### config.mk
export PLATFORM = ihp-sg13g2
export DESIGN_NAME = uart_rx_byte
export DESIGN_NICKNAME = d
export VERILOG_FILES = /design/src/rtl/uart_pkg.sv /design/src/rtl/sync_2ff.sv /design/src/rtl/uart_rx_byte.sv
export SDC_FILE = /design/constraint.sdc
export NUM_CORES = 1
export LEC_CHECK = 0
export BUFFER_PORTS_ARGS = -buffer_cell sg13g2_buf_4
export CORE_ASPECT_RATIO = 1.4
export CORE_UTILIZATION = 37
export CTS_BUF_LIST = sg13g2_buf_16
export DETAILED_ROUTE_END_ITERATION = 8
export GPL_TIMING_DRIVEN = 0
export PLACE_DENSITY_LB_ADDON = 0.3
export SLEW_MARGIN = 10
export SYNTH_ARGS = -nofsm -noshare
export SYNTH_HDL_FRONTEND = slang
export SYNTH_SLANG_ARGS = --single-unit
### constraint.sdc
create_clock -name clk -period 2.8 [get_ports clk]
set_input_delay 0.56 -clock clk [delete_from_list [all_inputs] [get_ports clk]]
set_output_delay 0.56 -clock clk [all_outputs]
set_load 0.02 [all_outputs]
### src/rtl/uart_pkg.sv
// Shared types for the UART receive path: receiver state encoding and frame constants.
package uart_pkg;

  localparam int DATA_BITS = 8;

  typedef enum logic [2:0] {
    IDLE,
    START,
    DATA,
    PARITY,
    STOP
  } uart_rx_state_t;

endpackage

### src/rtl/sync_2ff.sv
// Two-flop synchronizer for asynchronous single-bit inputs (rx pin, push buttons).
module sync_2ff #(
  parameter logic RESET_VAL = 1'b1
) (
  input  logic clk,
  input  logic reset,
  input  logic d,
  output logic q
);

  logic meta;

  always_ff @(posedge clk) begin
    if (reset) begin
      meta <= RESET_VAL;
      q    <= RESET_VAL;
    end else begin
      meta <= d;
      q    <= meta;
    end
  end

endmodule

### src/rtl/uart_rx_byte.sv
// UART byte receiver (8N1, or 8E1 when UART_RX_PARITY_EN is defined), centre-sampled.
// Strobes: data_valid, frame_err and parity_err are one-cycle, mutually exclusive pulses with no ready/back-pressure; data_out is valid in the data_valid cycle and holds until the next good frame.
module uart_rx_byte
  import uart_pkg::*;
#(
  parameter int CLKS_PER_BIT = 868
) (
  input  logic       clk,
  input  logic       reset,
  input  logic       rx,
  output logic [7:0] data_out,
  output logic       data_valid,
  output logic       frame_err,
  output logic       parity_err,
  output logic       busy
);

  localparam int CNT_W = $clog2(CLKS_PER_BIT);
  localparam logic [CNT_W-1:0] BIT_END  = CNT_W'(CLKS_PER_BIT - 1);
  localparam logic [CNT_W-1:0] HALF_END = CNT_W'(CLKS_PER_BIT / 2 - 1);
  localparam logic [2:0]       LAST_BIT = 3'(DATA_BITS - 1);

  uart_rx_state_t           state;
  logic [CNT_W-1:0]         cnt;
  logic [2:0]               bit_idx;
  logic [DATA_BITS-1:0]     shreg;
  logic                     rx_s;
  logic                     par_bad;

  sync_2ff #(.RESET_VAL(1'b1)) u_sync (
    .clk   (clk),
    .reset (reset),
    .d     (rx),
    .q     (rx_s)
  );

  always_ff @(posedge clk) begin
    if (reset) begin
      state      <= IDLE;
      cnt        <= '0;
      bit_idx    <= '0;
      shreg      <= '0;
      par_bad    <= 1'b0;
      data_out   <= 8'h00;
      data_valid <= 1'b0;
      frame_err  <= 1'b0;
`ifdef UART_RX_PARITY_EN
      parity_err <= 1'b0;
`endif
      busy       <= 1'b0;
    end else begin
      data_valid <= 1'b0;
      frame_err  <= 1'b0;
`ifdef UART_RX_PARITY_EN
      parity_err <= 1'b0;
`endif
      busy       <= (state != IDLE);
      case (state)
        IDLE: begin
          if (!rx_s) begin
            cnt   <= '0;
            state <= START;
          end
        end
        START: begin
          // A start bit that is high again by its centre is a glitch, not a frame.
          if (cnt == HALF_END) begin
            cnt <= '0;
            if (!rx_s) begin
              bit_idx <= '0;
              par_bad <= 1'b0;
              state   <= DATA;
            end else begin
              state <= IDLE;
            end
          end else begin
            cnt <= cnt + 1'b1;
          end
        end
        DATA: begin
          if (cnt == BIT_END) begin
            cnt            <= '0;
            shreg[bit_idx] <= rx_s;
            if (bit_idx == LAST_BIT) begin
`ifdef UART_RX_PARITY_EN
              state <= PARITY;
`else
              state <= STOP;
`endif
            end else begin
              bit_idx <= bit_idx + 1'b1;
            end
          end else begin
            cnt <= cnt + 1'b1;
          end
        end
`ifdef UART_RX_PARITY_EN
        PARITY: begin
          if (cnt == BIT_END) begin
            cnt     <= '0;
            par_bad <= (rx_s != ^shreg);
            state   <= STOP;
          end else begin
            cnt <= cnt + 1'b1;
          end
        end
`endif
        STOP: begin
          // Leaving at the stop-bit centre leaves half a bit to catch the next start edge.
          if (cnt == BIT_END) begin
            cnt   <= '0;
            state <= IDLE;
            if (!rx_s) begin
              frame_err <= 1'b1;
            end else if (par_bad) begin
`ifdef UART_RX_PARITY_EN
              parity_err <= 1'b1;
`endif
            end else begin
              data_out   <= shreg;
              data_valid <= 1'b1;
            end
          end else begin
            cnt <= cnt + 1'b1;
          end
        end
        default: state <= IDLE;
      endcase
    end
  end

`ifndef UART_RX_PARITY_EN
  assign parity_err = 1'b0;
`endif

endmodule

==> run_results.csv, run 1 <==
group,metric,value,unit
route,drt_pass1_iterations,4,
power,p_leak,325.7,nW
yosys,synth_most_common_cell,"dfrbpq_1",
worst_setup_path,crit_chain,"buf_2 > buf_1 > nor2_1 > nand2_1 > nor4_2 > buf_8 > buf_1 > nand2b_1 > a21oi_2",
sta,worst_pin_slew,0.3906,ns
worst_setup_path,crit_arrival,1.77,ns
yosys,synth.area.top_cells,"dfrbpq_1 (51%), a21oi_1 (3.8%), nor2_1 (3.7%)",
worst_setup_path,critPathLaunch,"state[0]$_SDFFE_PP0P_",
run,drv_cap,0,
cts,postCtsHoldBufs,0,
yosys,yosysTopAreaCell,"dfrbpq_1",
yosys,postSynthAreaPerCell,17.05,um2
route,drcViolationCount,0,
sta,finalCriticalPeriod,1.738,ns
die,taps,0,
die,die_w,117.8,um
worst_setup_path,path_class,"register to register",
yosys,ys.warnings.count,1,
final_layout,layout-drive-gt1-share,14.75,%
sta,finalSetupViolations,0,
cts,cts_setup_buffers,0,
hold_path,hold_class,"register to register",
sta,rsz0062_at_grt,"false",
final_layout,synthToLayoutAreaGrowth,26.50,%
worst_setup_path,cp_max_fo,8,
yosys,synth_top_cells_by_count,"dfrbpq_1 (37), nor2_1 (18), a21oi_1 (15)",
worst_setup_path,slowest_stage,"nor4_2",
sta,slew_violations,0,
global_routing,grt_pass1_vias,1516,
yosys,ys_ff_latch,37,
worst_setup_path,max_stage_delay,0.33,ns
sta,hold_viol,0,
cts,clk_latency,0.16,ns
global_routing,grt_pass1_wl,9496,um
worst_setup_path,reg2reg_to,"data_out[2]$_SDFFE_PP0P_",
global_routing,grt_util_all_layers,5.049,%
sta,final.setup.tns,0,ns
die,coreArea,9308,um2
route,wl_per_cell,20.70,um
cts,root_buffer,"buf_16",
worst_setup_path,critPathLaunchType,"register",
die,rows,30,
cts,tritoncts.num_buffers,9,
place,port-buffer-count,13,
die,die_y,150.9,um
route,antenna_left,0,
cts,clockBufferDepth,2,
global_routing,grt.overflow.total,0,
final_layout,final_area,4487,um2
cts,cts_tree,"built",
route,drt_wl_total,5755,um
worst_setup_path,crit_end,"data_out[2]$_SDFFE_PP0P_",
die,die-area,17760,um2
route,vias,1562,
die,start_util,38.11,%
yosys,synth_top_area_share,51.10,%
power,vdd_drop_max,2.709,mV
cts,path_clk_slew,0.02,ns
yosys,netlist_instances,208,
yosys,ys_types,34,
cts,cts_sinks,37,
sta,relSlewSlack,84.42,%
cts,post_cts_resized,0,
worst_setup_path,end_kind,"register",
global_routing,antenna_found_initial,0,
route,drt_iter0_markers,117,
cts,htree_levels,3,
yosys,synth_area,3547,um2
worst_setup_path,cpMostUsedCell,"buf_1",
die,io_pins,15,
final_layout,n_antenna_cell,0,
final_layout,final_nets,280,
global_routing,grt_max_degree,9,
worst_setup_path,required,2.83,ns
power,power.density,313.5,nW/um2
route,via_per_inst,5.619,
place,hpwl,4463,um
sta,final.period_utilization,62.06,%
hold_path,holdPathStages,1,
worst_setup_path,regToRegStartpoint,"state[0]$_SDFFE_PP0P_",
yosys,ys_seq_area_share,51.10,%
worst_setup_path,r2r_cells,9,
sta,fanout_violations,0,
worst_setup_path,rrSetupSlack,1.06,ns
sta,skew,0.001645,ns
place,place_area,4062,um2
place,gp_congestion,0.4473,
yosys,ys.flop_type,"dfrbpq_1",
sta,clock.fmax,575.5,MHz
run_status,outcome,"completed",
stage by stage:
step / worst slack (ns) / utilization (%) / hold WS, ns / std cells / power (W)
floorplan: 1.585 / - / 0.2665 / 244 / 0.0007541
global placement: 1.308 / 42.94 / 0.2705 / 257 / 0.0007640
detailed placement: 1.030 / 43.65 / 0.2770 / 266 / 0.0007658
CTS: 1.024 / 48.21 / 0.2856 / 278 / 0.001419
global route: 0.8671 / 48.21 / 0.2950 / 278 / 0.001451
finish: 1.062 / 48.21 / 0.2806 / 278 / 0.001407
where the power goes:
part,switching (W),total [W],internal [W]
clock network,0.000176,0.000645,0.000469
registers,0.00000370,0.000725,0.000722
logic,0.0000251,0.0000360,0.0000109
total,0.000205,0.00141,0.00120
logic make-up after synthesis:
kind of cell / Yosys count / synth area share [%]
multiplexers: 7 / 3.632
AO/OA/AOI/OAI: 30 / 8.337
flip-flops: 37 / 51.10
AND/OR/NAND/NOR: 108 / 29.26
other: 2 / 0.4092
XOR/XNOR: 10 / 4.092
buffers and inverters: 14 / 3.171
worst min-delay path by stage:
stage / startpoint / slack (ns) / end
floorplan: u_sync.meta$_SDFF_PP1_ / 0.27 / u_sync.q$_SDFF_PP1_
global placement: u_sync.meta$_SDFF_PP1_ / 0.27 / u_sync.q$_SDFF_PP1_
detailed placement: u_sync.meta$_SDFF_PP1_ / 0.28 / u_sync.q$_SDFF_PP1_
CTS: u_sync.meta$_SDFF_PP1_ / 0.29 / u_sync.q$_SDFF_PP1_
global route: u_sync.meta$_SDFF_PP1_ / 0.29 / u_sync.q$_SDFF_PP1_
finish: u_sync.meta$_SDFF_PP1_ / 0.28 / u_sync.q$_SDFF_PP1_
sequential cells by signal, indices dropped and copies added, names as in the netlist:
signal	count
data_valid	1
u_sync.q	1
u_sync.meta	1
state	3
frame_err	1
bit_idx	3
shreg	8
busy	1
data_out	8
cnt	10
metal layers:
metal | up-vias | global-route usage (%) | wire length (um)
Metal5 | - | 0 | 0
Metal1 | 848 | - | -
Metal3 | 34 | 6.088 | 2035
Metal4 | 0 | 0 | 180
Metal2 | 680 | 15.50 | 3539
area by class of cell:
| type | instances | area [um2] |
|---|---|---|
| Fill cell | 549 | 4821 |
| Sequential cell | 37 | 1813 |
| Multi-Input combinational cell | 155 | 1608 |
| Clock buffer | 9 | 408.2 |
| Tie cell | 38 | 275.8 |
| Timing Repair Buffer | 22 | 254.0 |
| Buffer | 10 | 90.72 |
| Inverter | 4 | 21.77 |
| Clock inverter | 3 | 16.33 |
worst max-delay path, delay by kind of cell, from the launching register on:
kind | cells | cell delay [ns]
DFF | 1 | 0.16
and+or+nand+nor | 4 | 0.77
buffers and inverters | 4 | 0.62
AOI/OAI and AO/OA | 1 | 0.06
cell usage in the layout, fill, tap and decap left out, types with 2 or more instances in the layout:
master / Yosys / final
nand2_2: 8 / 8
buf_1: 8 / 17
or2_1: 4 / 4
nor2b_1: 8 / 8
buf_16: 0 / 9
mux2_1: 6 / 6
xor2_1: 8 / 8
or3_1: 2 / 2
nor2b_2: 2 / 2
dfrbpq_1: 37 / 37
and4_1: 3 / 3
nor3_1: 6 / 6
a21oi_2: 4 / 4
a21oi_1: 15 / 15
nor2_1: 18 / 18
xnor2_1: 2 / 2
nand4_1: 9 / 9
and2_1: 7 / 7
nand2_1: 8 / 8
o21ai_1: 10 / 10
nand3_1: 11 / 11
inv_1: 4 / 7
buf_4: 0 / 13
and3_1: 3 / 3
nand2b_1: 13 / 13
tiehi: 1 / 37
nor4_1: 2 / 2
Power figures use the tool's default switching activity.
==> inputs of run 2 (changes only) <==
Clock period 2.8 ns to 1.81 ns, I/O delays scaled along.
==> run_results.csv, run 2 (synthesized netlist as in run 1, its figures left out) <==
group,metric,value,unit
worst_setup_path,end_kind,"register",
route,drt_iter0_markers,161,
die,io_pins,15,
global_routing,grt_pass1_wl,9496,um
final_layout,multiInputGateArea,1608,um2
cts,cts_tree,"built",
sta,final.period_utilization,89.55,%
cts,htree_levels,3,
worst_setup_path,critPathLaunchType,"register",
sta,setup_ws,0.1892,ns
die,die_y,150.9,um
final_layout,final_cell_mix,"dfrbpq_1 (37), tiehi (37), buf_1 (19)",
final_layout,layout.area.seq,1813,um2
hold_path,holdPathStages,1,
final_layout,n_antenna_cell,0,
place,port-buffer-count,13,
global_routing,grt.overflow.total,0,
cts,post_cts_resized,0,
route,drt_wl_total,5819,um
power,power.internal,0.001859,W
place,pre_cts_slack,0.04019,ns
cts,clockBufferDepth,2,
final_layout,largest_register,"cnt",
global_routing,grt_pass1_vias,1516,
route,via_per_inst,5.630,
die,taps,0,
sta,hold_slack,0.2806,ns
route,antenna_left,0,
sta,finalSetupViolations,0,
final_layout,fin_util,48.46,%
global_routing,antenna_found_initial,0,
worst_setup_path,crit_arrival,1.65,ns
sta,skew,0.001788,ns
power,power.density,482.7,nW/um2
cts,path_clk_slew,0.02,ns
die,rows,30,
sta,final.setup.tns,0,ns
worst_setup_path,required,1.84,ns
route,wl_per_cell,20.71,um
sta,rsz0062_at_grt,"false",
cts,clk_latency,0.16,ns
die,die_w,117.8,um
cts,tritoncts.num_buffers,9,
final_layout,final_nets,283,
sta,fanout_violations,0,
route,vias,1582,
sta,clock.fmax,617.0,MHz
sta,slew_violations,0,
place,gp_congestion,0.4473,
place,hpwl,4463,um
cts,root_buffer,"buf_16",
final_layout,reg_top3,"cnt (10), data_out (8), shreg (8)",
cts,cts_sinks,37,
die,die-area,17760,um2
run,drv_cap,0,
global_routing,grt_util_all_layers,5.049,%
die,start_util,38.11,%
power,clock_power_share,45.9,%
worst_setup_path,r2r_cells,10,
worst_setup_path,cp_max_fo,8,
hold_path,hold_class,"register to register",
sta,relSlewSlack,88.75,%
power,p_switching,0.0003182,W
final_layout,num-fill-cells,550,
global_routing,grt_max_degree,9,
sta,worst_pin_slew,0.2822,ns
worst_setup_path,path_class,"register to register",
route,drcViolationCount,0,
final_layout,layout-drive-gt1-share,14.95,%
power,vdd_drop_max,4.190,mV
power,pwr-share-comb,2.6,%
final_layout,synthToLayoutAreaGrowth,27.16,%
power,p_sw_share,14.61,%
die,coreArea,9308,um2
power,sequentialPowerShare,51.5,%
run_status,outcome,"completed",
sta,finalCriticalPeriod,1.621,ns
sta,hold_viol,0,
final_layout,largest_register_ffs,10,
power,p_leak,324.1,nW
route,drt_pass1_iterations,4,
run 2: cell count changes in the layout (fill, tap and decap cells not counted):
cell and delta:
buf_1 +2, buf_2 +1
run 2: timing repair:
item,CTS,global route
hold buffers,0,0
setup buffers,0,3
endpoints found under the setup margin,0,7
run 2: path summary, 6_finish.rpt:
kind / startpoint / to / slack [ns]
worst max-delay path: state[0]$_SDFFE_PP0P_ / data_out[2]$_SDFFE_PP0P_ / 0.19
worst min-delay path: u_sync.meta$_SDFF_PP1_ / u_sync.q$_SDFF_PP1_ / 0.28
worst max register to register: state[0]$_SDFFE_PP0P_ / data_out[2]$_SDFFE_PP0P_ / 0.19
worst min register to register: u_sync.meta$_SDFF_PP1_ / u_sync.q$_SDFF_PP1_ / 0.28
run 2: power groups by stage:
stage | registers (W) | logic (W) | clock network, W
detailed placement | 0.00113 | 0.0000548 | 0
global route | 0.00112 | 0.0000634 | 0.00106
global placement | 0.00113 | 0.0000522 | 0
finish | 0.00112 | 0.0000558 | 0.000999
floorplan | 0.00113 | 0.0000377 | 0
CTS | 0.00112 | 0.0000551 | 0.00102
run 2: metrics by stage:
step | area, um2 | total power, W | std cells
floorplan | 3808 | 0.001167 | 244
global placement | 3997 | 0.001182 | 257
detailed placement | 4062 | 0.001185 | 266
CTS | 4487 | 0.002195 | 278
global route | 4511 | 0.002244 | 281
finish | 4511 | 0.002177 | 281
run 2: area by class of cell:
type | instances | share of cell area [%]
clock inverter | 3 | 0.3620
buffer | 10 | 2.011
tie | 38 | 6.114
timing repair buffer | 25 | 6.154
inverter | 4 | 0.4827
sequential | 37 | 40.19
multi-input combinational | 155 | 35.64
clock buffer | 9 | 9.051
run 2: worst max-delay path: stages, from the launching register on:
cell and delay (ns):
dfrbpq_1 0.16, buf_2 0.08, buf_1 0.14, nor2_1 0.17, nand2_1 0.15, nor4_2 0.15, buf_2 0.14, buf_8 0.09
buf_1 0.22, nand2b_1 0.14, a21oi_2 0.06
run 2: per-layer routing:
metal	GRT usage, %	routed length (um)	up-vias
Metal3	6.088	2059	35
Metal2	15.50	3568	692
Metal4	0	191	0
Metal5	0	0	-
Metal1	-	-	855
==> inputs of run 3 (changes only) <==
Settings changed: CORE_ASPECT_RATIO 1.4 to 0.75.
==> run_results.csv, run 3 (synthesized netlist as in run 1, its figures left out) <==
group,metric,value,unit
worst_setup_path,crit_cells,10,
route,antenna_left,0,
route,drt_wl_total,5657,um
final_layout,n_antenna_cell,0,
final_layout,largest_register,"cnt",
worst_setup_path,r2r_cells,10,
power,p_leak,328.7,nW
final_layout,stdcell_count,280,
cts,clk_latency,0.16,ns
worst_setup_path,path_class,"register to register",
worst_setup_path,rrSetupSlack,0.21,ns
worst_setup_path,max_stage_delay,0.21,ns
worst_setup_path,critPathLaunchType,"register",
sta,fanout_violations,0,
worst_setup_path,crit_chain,"buf_2 > buf_1 > nor2_1 > nand2_1 > nor4_2 > buf_2 > buf_8 > buf_1 > nand2b_1 > a21oi_2",
final_layout,final_cell_mix,"dfrbpq_1 (37), tiehi (37), nor2_1 (18), buf_1 (18), a21oi_1 (15)",
worst_setup_path,slowest_stage,"buf_1",
worst_setup_path,critPathLaunch,"state[0]$_SDFFE_PP0P_",
sta,finalCriticalPeriod,1.598,ns
global_routing,antenna_found_initial,0,
route,wl_per_cell,20.20,um
route,drt_iter0_markers,70,
worst_setup_path,cp_max_fo,8,
hold_path,hold_class,"register to register",
sta,clock.fmax,625.8,MHz
route,drt_pass1_iterations,4,
sta,setup_ws,0.2121,ns
sta,hold_viol,0,
sta,final.period_utilization,88.28,%
power,power,0.002186,W
place,place_inst,266,
final_layout,largest_register_ffs,10,
final_layout,layout-drive-gt1-share,15.00,%
worst_setup_path,path_buf_inv,5,
die,coreArea,9380,um2
final_layout,fin_util,48.01,%
cts,cts_sinks,37,
cts,root_buffer,"buf_16",
cts,clockBufferDepth,2,
cts,postCtsHoldBufs,0,
global_routing,grt_util_all_layers,4.658,%
worst_setup_path,regToRegStartpoint,"state[0]$_SDFFE_PP0P_",
die,taps,0,
cts,tritoncts.num_buffers,9,
die,start_util,37.81,%
place,gp_congestion,0.4467,
worst_setup_path,reg2reg_to,"data_out[2]$_SDFFE_PP0P_",
place,hpwl,4300,um
route,drcViolationCount,0,
worst_setup_path,end_kind,"register",
worst_setup_path,crit_end,"data_out[2]$_SDFFE_PP0P_",
global_routing,grt.overflow.total,0,
global_routing,grt_pass1_wl,9172,um
final_layout,reg_top3,"cnt (10), data_out (8), shreg (8)",
cts,post_cts_resized,0,
worst_setup_path,crit_arrival,1.63,ns
sta,final.setup.tns,0,ns
die,die_y,119.8,um
die,rows,22,
final_layout,synthToLayoutAreaGrowth,26.96,%
run,drv_cap,0,
die,die-area,17740,um2
worst_setup_path,required,1.84,ns
sta,relSlewSlack,87.90,%
route,via_per_inst,5.639,
sta,worst_pin_slew,0.3035,ns
cts,cts_tree,"built",
die,die_w,148.1,um
cts,path_clk_slew,0.02,ns
hold_path,min_from,"u_sync.meta$_SDFF_PP1_",
global_routing,grt_max_degree,9,
sta,finalSetupViolations,0,
route,vias,1579,
worst_setup_path,critPathTopFamily,"buffers and inverters",
run_status,outcome,"completed",
place,pre_cts_slack,0.04628,ns
global_routing,grt_pass1_vias,1588,
place,port-buffer-count,13,
sta,slew_violations,0,
sta,skew,0.004337,ns
power,vdd_drop_max,5.515,mV
cts,htree_levels,3,
final_layout,final_nets,282,
sta,rsz0062_at_grt,"false",
die,io_pins,15,
power,power.density,485.4,nW/um2
run 3: changes by cell type in the layout (fill, tap and decap cells not counted):
cell   previous run  this run
buf_1            19        18
run 3: worst register-to-register path: cells and delay by family, from the launching register on:
family | cells | stage delay, ns
DFF | 1 | 0.17
buffers and inverters | 5 | 0.66
AOI/OAI and AO/OA | 1 | 0.05
and+or+nand+nor | 4 | 0.60
run 3: metal layers:
metal	wire, um	GRT usage [%]
Metal2	2730	10.90
Metal3	2800	8.055
Metal4	126	0
Metal5	0	0
run 3: stage by stage:
step	area, um2	hold slack [ns]
after floorplan	3808	0.2665
after global placement	3997	0.2684
after detailed placement	4062	0.2719
after CTS	4487	0.2803
after global routing	4503	0.2830
final	4503	0.2787
run 3: what timing repair did:
| item | CTS | global route |
|---|---|---|
| endpoints found under the setup margin | 0 | 7 |
| hold endpoints to repair | 0 | 0 |
| setup buffers | 0 | 2 |
run 3: where the power goes:
part / internal (W) / total [W] / switching, W
logic: 0.0000168 / 0.0000551 / 0.0000382
registers: 0.00112 / 0.00112 / 0.00000571
clock network: 0.000726 / 0.00101 / 0.000283
run 3: area by class of cell:
| type | count | area, um2 |
|---|---|---|
| clock buffers | 9 | 408.2 |
| clock inverters | 3 | 16.33 |
| multi-input cells | 155 | 1608 |
| flip-flops and latches | 37 | 1813 |
| fillers | 556 | 4877 |
| tie cells | 38 | 275.8 |
| inverters | 4 | 21.77 |
| plain buffers | 10 | 90.72 |
| repair buffers | 24 | 270.3 |
run 3: how the worst min path moves through the flow:
stage / endpoint / slack, ns / cells past startpoint
final: u_sync.q$_SDFF_PP1_ / 0.28 / 1
after global routing: u_sync.q$_SDFF_PP1_ / 0.28 / 1
after CTS: u_sync.q$_SDFF_PP1_ / 0.28 / 1
after detailed placement: u_sync.q$_SDFF_PP1_ / 0.27 / 1
after global placement: u_sync.q$_SDFF_PP1_ / 0.27 / 1
after floorplan: u_sync.q$_SDFF_PP1_ / 0.27 / 1
